### config.mk
export PLATFORM = asap7
export DESIGN_NAME = imem_arbiter
export DESIGN_NICKNAME = d
export VERILOG_FILES = /design/src/rtl/imem_arbiter.sv
export SDC_FILE = /design/constraint.sdc
export NUM_CORES = 1
export LEC_CHECK = 0
export ABC_AREA = 1
export ABC_CLOCK_PERIOD_IN_PS = 565
export BUFFER_PORTS_ARGS = -buffer_cell BUFx4_ASAP7_75t_R
export CORE_ASPECT_RATIO = 1.25
export CORE_MARGIN = 1
export CORE_UTILIZATION = 50
export CORNER = WC
export CTS_BUF_LIST = BUFx8_ASAP7_75t_R
export DETAILED_ROUTE_END_ITERATION = 8
export PLACE_DENSITY = 0.77
export SYNTH_ARGS = -nofsm -noshare
export SYNTH_HDL_FRONTEND = slang
export SYNTH_SLANG_ARGS = --single-unit
### constraint.sdc
# times in ps, capacitances in fF
create_clock -name clk -period 565 [get_ports clk]
set_input_delay 56.5 -clock clk [delete_from_list [all_inputs] [get_ports clk]]
set_output_delay 56.5 -clock clk [all_outputs]
set_load 1 [all_outputs]
### src/rtl/imem_arbiter.sv
// Shares the single imem read port between fetch (F) and debug (D) requesters.
// Round-robin arbitration with a D lock mode bounded by a fairness timeout.
module imem_arbiter #(
  parameter int unsigned N        = 32,
  parameter int unsigned R        = 6,
  parameter int unsigned LOCK_MAX = 8
) (
  input  logic         clk,
  input  logic         reset,
  input  logic         f_req,
  input  logic [R-1:0] f_addr,
  output logic         f_gnt,
  output logic         f_rvalid,
  output logic [N-1:0] f_rdata,
  input  logic         d_req,
  input  logic [R-1:0] d_addr,
  input  logic         d_hold,
  output logic         d_gnt,
  output logic         d_rvalid,
  output logic [N-1:0] d_rdata,
  output logic [R-1:0] imem_addr,
  input  logic [N-1:0] imem_readdata,
  output logic         locked
);

  localparam int unsigned CW = $clog2(LOCK_MAX + 1);

  localparam logic ST_ARB  = 1'b0;
  localparam logic ST_LOCK = 1'b1;

  logic          state_q, state_d;
  logic          last_d_q, last_d_d;   // 1: D won the most recent tie
  logic [CW-1:0] cnt_q, cnt_d;
  logic [R-1:0]  addr_q;
  logic          f_win, d_win;
  logic          f_rvalid_q, d_rvalid_q;
  logic [N-1:0]  f_rdata_q, d_rdata_q;

  // Grant selection and next-state logic
  always_comb begin
    state_d  = state_q;
    last_d_d = last_d_q;
    cnt_d    = cnt_q;
    f_win    = 1'b0;
    d_win    = 1'b0;
    if (!reset) begin
      case (state_q)
        ST_ARB: begin
          if (f_req && d_req) begin
            f_win    = last_d_q;
            d_win    = ~last_d_q;
            last_d_d = ~last_d_q;
          end else begin
            f_win = f_req;
            d_win = d_req;
          end
          if (d_win && d_hold) begin
            state_d = ST_LOCK;
            cnt_d   = CW'(1);
          end
        end
        default: begin
          // Fairness slot: F pre-empts D once the lock budget is spent
          if ((cnt_q == CW'(LOCK_MAX)) && f_req) begin
            f_win = 1'b1;
            cnt_d = '0;
          end else if (d_req) begin
            d_win = 1'b1;
            if (cnt_q < CW'(LOCK_MAX)) cnt_d = cnt_q + CW'(1);
          end
          if (!d_hold) begin
            state_d  = ST_ARB;
            cnt_d    = '0;
            last_d_d = 1'b1;
          end
        end
      endcase
    end
  end

  assign f_gnt     = f_win;
  assign d_gnt     = d_win;
  assign imem_addr = f_win ? f_addr : (d_win ? d_addr : addr_q);
  assign f_rvalid  = f_rvalid_q;
  assign d_rvalid  = d_rvalid_q;
  assign f_rdata   = f_rdata_q;
  assign d_rdata   = d_rdata_q;
  assign locked    = (state_q == ST_LOCK);

  // State, held address and per-requester response registers
  always_ff @(posedge clk) begin
    if (reset) begin
      state_q    <= ST_ARB;
      last_d_q   <= 1'b1;
      cnt_q      <= '0;
      addr_q     <= '0;
      f_rvalid_q <= 1'b0;
      d_rvalid_q <= 1'b0;
      f_rdata_q  <= '0;
      d_rdata_q  <= '0;
    end else begin
      state_q    <= state_d;
      last_d_q   <= last_d_d;
      cnt_q      <= cnt_d;
      addr_q     <= imem_addr;
      f_rvalid_q <= f_win;
      d_rvalid_q <= d_win;
      if (f_win) f_rdata_q <= imem_readdata;
      if (d_win) d_rdata_q <= imem_readdata;
    end
  end

endmodule
==> metrics.cfg, run 1 <==
[floorplanning]
die-width_um = 11.1
fp.dieH_um = 13.4
core_area_um2 = 100
ios = 124
dieArea_um2 = 149
rows = 41
start_util = 0.516

[cells_and_area]
syn_to_final_growth_pct = 30.2
nNetsFinal = 568
filler_cell_count = 534
final_layout_size_suffix_gt1_frac = 0.307
instances_no_fill = 603
num_antenna_cells = 0

[detailed_routing]
vias = 3543
drtIter0Drc = 56
drt-wirelength-per-cell_um = 1.55
route.m4.wl_um = 91
drc = 0
vias_per_cell = 5.88
wl_m3_um = 457
dr.pass1.iters = 4
wirelength_m2_um = 336
detail-route-antenna-nets = 0
wl_um = 935

[timing]
slew_violations = 0
period_share = 0.953
slew-limit-headroom = 0.254
fin_skew_ps = 4.37
setup_viol = 0
rsz0062_at_grt = false
period_minus_slack_ps = 538
clock.fmax_mhz = 1860
finalSetupTns_ps = 0
hold_viol = 0
worst_pin_slew_ps = 239

[placed_design]
hpwl_um = 754
gp_congestion = 0.517
io_buffers = 123
dp_cells = 585

[clock_network]
cts_buffers = 9
htree_levels = 3
clk_latency_ps = 75
clk_path_buf_depth = 2
clk_pin_slew_ps = 23
cts_tree = built
cts_sinks = 78
cts-root-buf = BUFx8
cts_hold_buf = 0

[logic_synthesis]
synth.avg_cell_area_um2 = 0.131
yosysSeqAreaShare = 0.439
synth_nets = 446
ys_ff_latch = 78
syn-cell-area_um2 = 51.9
synthCells = 397
yosysTopAreaCell = DFFHQNx1
synth.area.top_cells = DFFHQNx1, AOI21x1, OAI21x1, INVx1, NAND2x1
synth_warnings = 1
netlist-cell-type-count = 23
synth_top_area_frac = 0.439

[setup_path]
crit_arrival_ps = 482
critPathCaptureType = output pin
startpoint_type = flop
reg2reg_depth = 6
reg2reg_from = locked$_SDFF_PP0_
startpoint = locked$_SDFF_PP0_
crit_type = flop to output pin
required_ps = 508
cp_max_fo = 11

[pwr]
pwr_density_cell_nw_per_um2 = 4560
p_leak_nw = 893
vdd_drop_max_v = 0.00193

[min_path]
hold_class = primary input to flop
holdPathStages = 2
hold_start = reset

[outcome]
outcome = completed

[global_routing]
grt_pass1_wl_mm = 1.58
grt_pass1_vias = 3568
grt_overflow_total = 0
grt_max_degree = 67
grtUsageTotal = 0.0812

[run]
cap_violations = 0

## report_power, final
part	leakage [nW]	internal (mW)	switching [mW]
combinational	647	0.0362	0.0344
sequential	213	0.144	0.00755
clock	32.5	0.0438	0.0413
## final timing paths
path	to	slack (ps)
worst max-delay path	imem_addr[4]	27
worst min-delay path	addr_q[5]$_SDFF_PP0_	27
worst max register to register	d_rdata[23]$_SDFFE_PP0P_	66
worst min register to register	f_rdata[19]$_SDFFE_PP0P_	78
## critical path: stages (launching register included)
cell	delay, ps
DFFHQNx1	118
OAI21x1	40
INVx1	25
OAI21x1	83
NOR2x1	45
OAI21x1	34
NAND2x1	18
BUFx4	41
## logic make-up after synthesis
logic type | after synthesis | share of synthesized area
AO/OA/AOI/OAI | 163 | 0.364
buffers and inverters | 111 | 0.116
flip-flops | 78 | 0.439
AND/OR/NAND/NOR | 44 | 0.0782
XOR/XNOR | 1 | 0.00309
## cells in the mapped netlist
| library cell | count |
|---|---|
| OR3x1 | 2 |
| INVx3 | 1 |
| OR2x2 | 2 |
| XNOR2x2 | 1 |
| NAND3x1 | 1 |
| BUFx3 | 8 |
| AO21x1 | 3 |
| INVx2 | 1 |
| INVx1 | 85 |
| NOR3x1 | 1 |
| DFFHQNx1 | 78 |
| BUFx5 | 3 |
| NOR2x1 | 16 |
| OAI21x1 | 75 |
| OA21x2 | 4 |
| BUFx6f | 2 |
| AND2x2 | 3 |
| BUFx2 | 10 |
| AOI21x1 | 81 |
| NAND2x1 | 17 |
| BUFx4f | 1 |
| AND3x1 | 1 |
| NAND2x2 | 1 |
## repair_timing
action / CTS / global route
setup buffers: 0 / 5
setup endpoints to repair: 6 / 6
pin swaps: 0 / 1
resized for setup: 1 / 0
## per-layer routing
metal / up-vias / global-route usage
M7: - / 0
M6: 0 / 0
M1: 1492 / -
M5: 2 / 0.0399
M4: 61 / 0.0337
M2: 1806 / 0.165
M3: 182 / 0.160
## flip-flops by register name, summed over array words and instances (netlist names)
| register | cells |
|---|---|
| addr_q | 6 |
| last_d_q | 1 |
| d_rdata | 32 |
| cnt_q | 4 |
| d_rvalid | 1 |
| locked | 1 |
| f_rdata | 32 |
| f_rvalid | 1 |
## metrics by stage
step                hold WS, ps  setup slack, ps  area (µm²)   util  power (mW)
floorplan                  66.4              153        51.9      -       0.195
global placement           77.5             86.3        65.3  0.651       0.226
detailed placement         78.6             75.5        65.3  0.651       0.227
CTS                        26.6             6.12        67.2  0.669       0.309
global route               24.4             8.82        67.5  0.672       0.318
finish                     27.3             26.8        67.5  0.672       0.308
## layout make-up
class                   instances  area [µm²]  share of cell area
repair buffers                135        13.6               0.201
multi-input cells             208        23.1               0.342
flip-flops and latches         78        22.7               0.337
inverters                      87        3.91              0.0579
clock buffers                   9        1.57              0.0233
clock inverters                 4       0.233             0.00345
well taps                      82        2.39              0.0354
## cells in the final DEF, fill, tap and decap left out, drive strengths merged
cell,netlist,layout
BUF,24,144
AND2,3,3
DFFHQN,78,78
XNOR2,1,1
NOR3,1,1
OAI21,75,75
AND3,1,1
AO21,3,3
INV,87,91
OA21,4,4
NOR2,16,16
NAND2,18,18
AOI21,81,81
OR2,2,2
NAND3,1,1
OR3,2,2
Power figures use the tool's default switching activity.
==> run 2, diff against run 1 <==
ABC_CLOCK_PERIOD_IN_PS = not set   (was 565)
CORE_UTILIZATION = 45   (was 50)
PLACE_DENSITY = 0.71   (was 0.77)
==> run 2 against run 1 <==
Sequential power about the same; power up 2.6%; routed wire length shrank 2.6%; clock skew is 0.96 ps lower; clock power up 8.7%; non-clock buffer count grew 2; final area grew 0.97%; first-iteration DRC count decreased by 16%; critical path depth is 2 higher.
==> metrics.cfg, run 2 (synthesis gave the netlist of run 1 again) <==
[outcome]
outcome = completed

[setup_path]
critPathCaptureType = output pin
crit_type = flop to output pin
cp_max_fo = 7
reg2reg_depth = 10
startpoint_type = flop
required_ps = 508
crit_arrival_ps = 470
reg2reg_from = cnt_q[0]$_SDFFE_PP0P_
ff2ff_setup_slack_ps = 43
r2r_end = f_rdata[11]$_SDFFE_PP0P_

[clock_network]
post_cts_resize_count = 0
cts-root-buf = BUFx8
clk_pin_slew_ps = 23
clk_path_buf_depth = 2
cts_sinks = 78
cts_tree = built
clk_latency_ps = 74
htree_levels = 3
cts_buffers = 9

[cells_and_area]
nNetsFinal = 570
syn_to_final_growth_pct = 31.5
multi_input_area_um2 = 23.1
filler_cell_count = 609
utilization = 0.601
final_layout_size_suffix_gt1_frac = 0.314
final_cell_mix = BUFx4, INVx1, AOI21x1
layout_commonest_cell = BUFx4
regArea_um2 = 22.7
num_antenna_cells = 0

[pwr]
pwr_density_cell_nw_per_um2 = 4630
swShare = 0.270
clkPwrFrac = 0.293
seqPwrFrac = 0.479
comb_power_share = 0.228
internal-power_uw = 230
totalPowerFinal_uw = 316
power.switching_uw = 85.2
p_leak_nw = 902
vdd_drop_max_v = 0.00173

[detailed_routing]
drtIter0Drc = 47
vias_per_cell = 5.73
drt-wirelength-per-cell_um = 1.49
detail-route-antenna-nets = 0
vias = 3513
dr.pass1.iters = 4
drc = 0
wl_um = 911

[global_routing]
grt_pass1_vias = 3540
m2_usage = 0.155
top_usage_layer = M2
grt_use_m3 = 0.140
gr-usage-m4 = 0.0295
grt_pass1_wl_mm = 1.57
grt_max_degree = 67
grt_overflow_total = 0
grtUsageTotal = 0.0731

[floorplanning]
dieArea_um2 = 162
rows = 44
fp.dieH_um = 14.0
start_util = 0.457
core_area_um2 = 114
die-width_um = 11.6
ios = 124

[min_path]
holdPathStages = 2
hold_class = primary input to flop
hold_start = reset
whs_endpoint = addr_q[2]$_SDFF_PP0_

[timing]
slew-limit-headroom = 0.0112
period_share = 0.932
hold_viol = 0
worst_pin_slew_ps = 316
clock.fmax_mhz = 1900
rsz0062_at_grt = false
period_minus_slack_ps = 527
slew_violations = 0
setup_viol = 0
finalSetupTns_ps = 0
fin_skew_ps = 3.41

[placed_design]
hpwl_um = 736
io_buffers = 123
gp_congestion = 0.528

[run]
cap_violations = 0

==> run 2: layout make-up <==
type | instances | area share
tap | 88 | 0.0376
inverter | 87 | 0.0571
clock buffer | 10 | 0.0257
clock inverter | 5 | 0.00470
timing repair buffer | 137 | 0.203
multi-input combinational | 208 | 0.338
sequential | 78 | 0.334
==> run 2: repair_timing <==
action | CTS | global route
setup endpoints to repair | 6 | 1
setup buffers | 3 | 3
pin swaps | 1 | 1
hold buffers | 0 | 0
==> run 2: metrics by stage <==
| stage | hold WS, ps | instance area (µm²) | setup WS (ps) | instances |
|---|---|---|---|---|
| final | 26.2 | 68.2 | 38.5 | 613 |
| after global routing | 25.3 | 68.2 | 14.5 | 613 |
| after CTS | 25.0 | 67.9 | 5.38 | 610 |
| after detailed placement | 78.1 | 65.6 | 53.1 | 592 |
| after global placement | 77.6 | 65.6 | 57.6 | 592 |
| after floorplan | 66.4 | 51.9 | 153 | 397 |
==> run 2: metal layers <==
layer | vias to the layer above | routed length [µm]
M1 | 1498 | -
M2 | 1772 | 337
M3 | 180 | 425
M4 | 63 | 94
M5 | 0 | 52
M6 | 0 | 0
M7 | - | 0
==> run 2: how the worst max path moves through the flow <==
stage / end / start / cells past startpoint
after detailed placement: imem_addr[5] / cnt_q[0]$_SDFFE_PP0P_ / 9
final: imem_addr[5] / cnt_q[0]$_SDFFE_PP0P_ / 9
after CTS: d_gnt / cnt_q[0]$_SDFFE_PP0P_ / 7
after floorplan: imem_addr[1] / cnt_q[0]$_SDFFE_PP0P_ / 8
after global placement: imem_addr[3] / cnt_q[0]$_SDFFE_PP0P_ / 9
after global routing: imem_addr[3] / cnt_q[0]$_SDFFE_PP0P_ / 9
==> run 2: critical path, stage by stage (launching register included) <==
cell	delay, ps
DFFHQNx1	104
NAND2x1	48
NOR2x1	26
AOI21x1	29
INVx1	30
NAND2x2	27
BUFx5	46
OAI21x1	27
NAND2x1	21
BUFx4	38
==> run 2: power by group through the flow <==
| stage | clock, mW | combinational, mW | sequential, mW |
|---|---|---|---|
| detailed placement | 0 | 0.0712 | 0.155 |
| CTS | 0.0947 | 0.0720 | 0.151 |
| finish | 0.0926 | 0.0719 | 0.151 |
| floorplan | 0 | 0.0410 | 0.154 |
| global placement | 0 | 0.0706 | 0.155 |
| global route | 0.0983 | 0.0756 | 0.152 |
==> run 3, diff against run 2 <==
CTS_BUF_LIST = not set   (was BUFx8_ASAP7_75t_R)
==> run 3 against run 2 <==
Die area stayed put; highest routed layer unchanged; clock-buffer cell count is 4 higher; utilization hardly changed; cell count stayed put; critical path type unchanged; clock skew is 1.4 ps higher; via count is 0.20% lower; hold slack worse by 20 ps; setup slack worse by 8.1 ps; the flow now finishes with violations (slew limit); first-iteration DRC count is 19% higher; critical path depth stayed put.
==> metrics.cfg, run 3 (synthesis gave the netlist of run 1 again) <==
[outcome]
outcome = finished, violations left
violations = slew limit

[timing]
worst_pin_slew_ps = 334
fin_skew_ps = 4.86
timing.final.ws_setup_ps = 30.4
clock.fmax_mhz = 1870
slew_violations = 23
hold_viol = 0
slew-limit-headroom = -0.0429
rsz0062_at_grt = false
finalSetupTns_ps = 0
setup_viol = 0
period_minus_slack_ps = 535
period_share = 0.946

[global_routing]
grt_overflow_total = 0
grtUsageTotal = 0.0730
grt_pass1_vias = 3521
grt_max_degree = 67
grt_pass1_wl_mm = 1.56

[floorplanning]
core_area_um2 = 114
ios = 124
rows = 44
dieArea_um2 = 162
die-width_um = 11.6
fp.dieH_um = 14.0
start_util = 0.457

[setup_path]
cp_common_cell = NAND2x1
crit_chain = NAND2x1, NOR2x1, AOI21x1, INVx1, NAND2x2, BUFx5, OAI21x1, NAND2x1, BUFx4
startpoint_type = flop
cp_slowest_stage_delay_ps = 102
ff2ff_setup_slack_ps = 51
r2r_end = f_rdata[11]$_SDFFE_PP0P_
cp_max_fo = 7
crit_slowest_cell = DFFHQNx1
crit_type = flop to output pin
reg2reg_from = cnt_q[1]$_SDFFE_PP0P_
crit_arrival_ps = 478
critPathCaptureType = output pin
reg2reg_depth = 10
required_ps = 508

[pwr]
vdd_drop_max_v = 0.00193
pwr_density_cell_nw_per_um2 = 4650
p_leak_nw = 903
seqPwrFrac = 0.474
internal-power_uw = 232
clkPwrFrac = 0.298
power.switching_uw = 83.8
comb_power_share = 0.228
swShare = 0.265

[clock_network]
cts_sinks = 78
cts_hold_buf = 0
htree_levels = 3
cts-root-buf = BUFx4
cts_buffers = 9
clk_pin_slew_ps = 35
clk_latency_ps = 90
cts_tree = built
clk_path_buf_depth = 2

[cells_and_area]
layout_commonest_cell = BUFx4
nNetsFinal = 570
syn_to_final_growth_pct = 31.5
final_cell_mix = BUFx4, INVx1, AOI21x1
final_layout_size_suffix_gt1_frac = 0.316
num_antenna_cells = 0

[detailed_routing]
vias = 3506
wl_um = 914
drt-wirelength-per-cell_um = 1.49
drtIter0Drc = 56
vias_per_cell = 5.72
drc = 0
dr.pass1.iters = 2
detail-route-antenna-nets = 0

[min_path]
hold_start = reset
holdPathStages = 2
whs_endpoint = addr_q[2]$_SDFF_PP0_
hold_class = primary input to flop

[placed_design]
hpwl_um = 736
pre_cts_ws_ps = 53.1
io_buffers = 123
gp_congestion = 0.528

[run]
cap_violations = 0

## run 3: cell count changes in the layout (fill, tap and decap cells not counted)
cell,delta
BUFx8,-10
BUFx4,+9
BUFx10,+2
INVx2,-2
BUFx2,+1
BUFx24,+1
BUFx4f,+1
BUFx5,-1
BUFx6f,+1
INVx1,-1
INVx4,-1
## run 3: how the worst max path moves through the flow
| stage | endpoint | from |
|---|---|---|
| global placement | imem_addr[3] | cnt_q[0]$_SDFFE_PP0P_ |
| floorplan | imem_addr[1] | cnt_q[0]$_SDFFE_PP0P_ |
| finish | imem_addr[5] | cnt_q[1]$_SDFFE_PP0P_ |
| CTS | d_gnt | cnt_q[0]$_SDFFE_PP0P_ |
| global route | imem_addr[3] | cnt_q[1]$_SDFFE_PP0P_ |
| detailed placement | imem_addr[5] | cnt_q[0]$_SDFFE_PP0P_ |
## run 3: critical path: cells and delay by family, from the launching register on
kind            cells  cell delay [ps]
simple gates        4              114
buf+inv             3              113
flops               1              102
compound gates      2               56
## run 3: power groups by stage
stage,Sequential (mW),Clock [mW],Combinational [mW]
after CTS,0.150,0.0959,0.0721
final,0.150,0.0943,0.0724
after global placement,0.155,0,0.0706
after floorplan,0.154,0,0.0410
after global routing,0.151,0.0997,0.0759
after detailed placement,0.155,0,0.0712
## run 3: per-stage QoR
step | utilization | std cells | power (mW) | instance area (µm²) | hold WS (ps)
global route | 0.600 | 613 | 0.326 | 68.2 | 2.79
detailed placement | 0.577 | 592 | 0.227 | 65.6 | 78.1
CTS | 0.598 | 610 | 0.318 | 67.9 | 4.69
finish | 0.600 | 613 | 0.317 | 68.2 | 6.47
global placement | 0.577 | 592 | 0.226 | 65.6 | 77.6
floorplan | - | 397 | 0.195 | 51.9 | 66.4
## run 3: repair_timing
action,CTS,global route
setup buffers,3,3
hold endpoints to repair,0,0
endpoints found under the setup margin,8,7
pin swaps,1,1
resized for setup,1,0
## run 3: final cells by class
type                            count  area, µm²
Multi-Input combinational cell    208       23.1
Clock inverter                      1     0.0729
Tap cell                           88       2.57
Inverter                           87       3.89
Clock buffer                       14       1.95
Timing Repair Buffer              137       13.9
Sequential cell                    78       22.7
Fill cell                         611       45.4
## run 3: layer usage
metal	vias up	share of wire	global-route usage	wire length, µm
M1	1498	-	-	-
M2	1776	0.37	0.154	342
M3	165	0.46	0.139	424
M4	67	0.10	0.0331	95
M5	0	0.056	0.0324	51
M6	0	0	0	0
M7	-	0	0	0
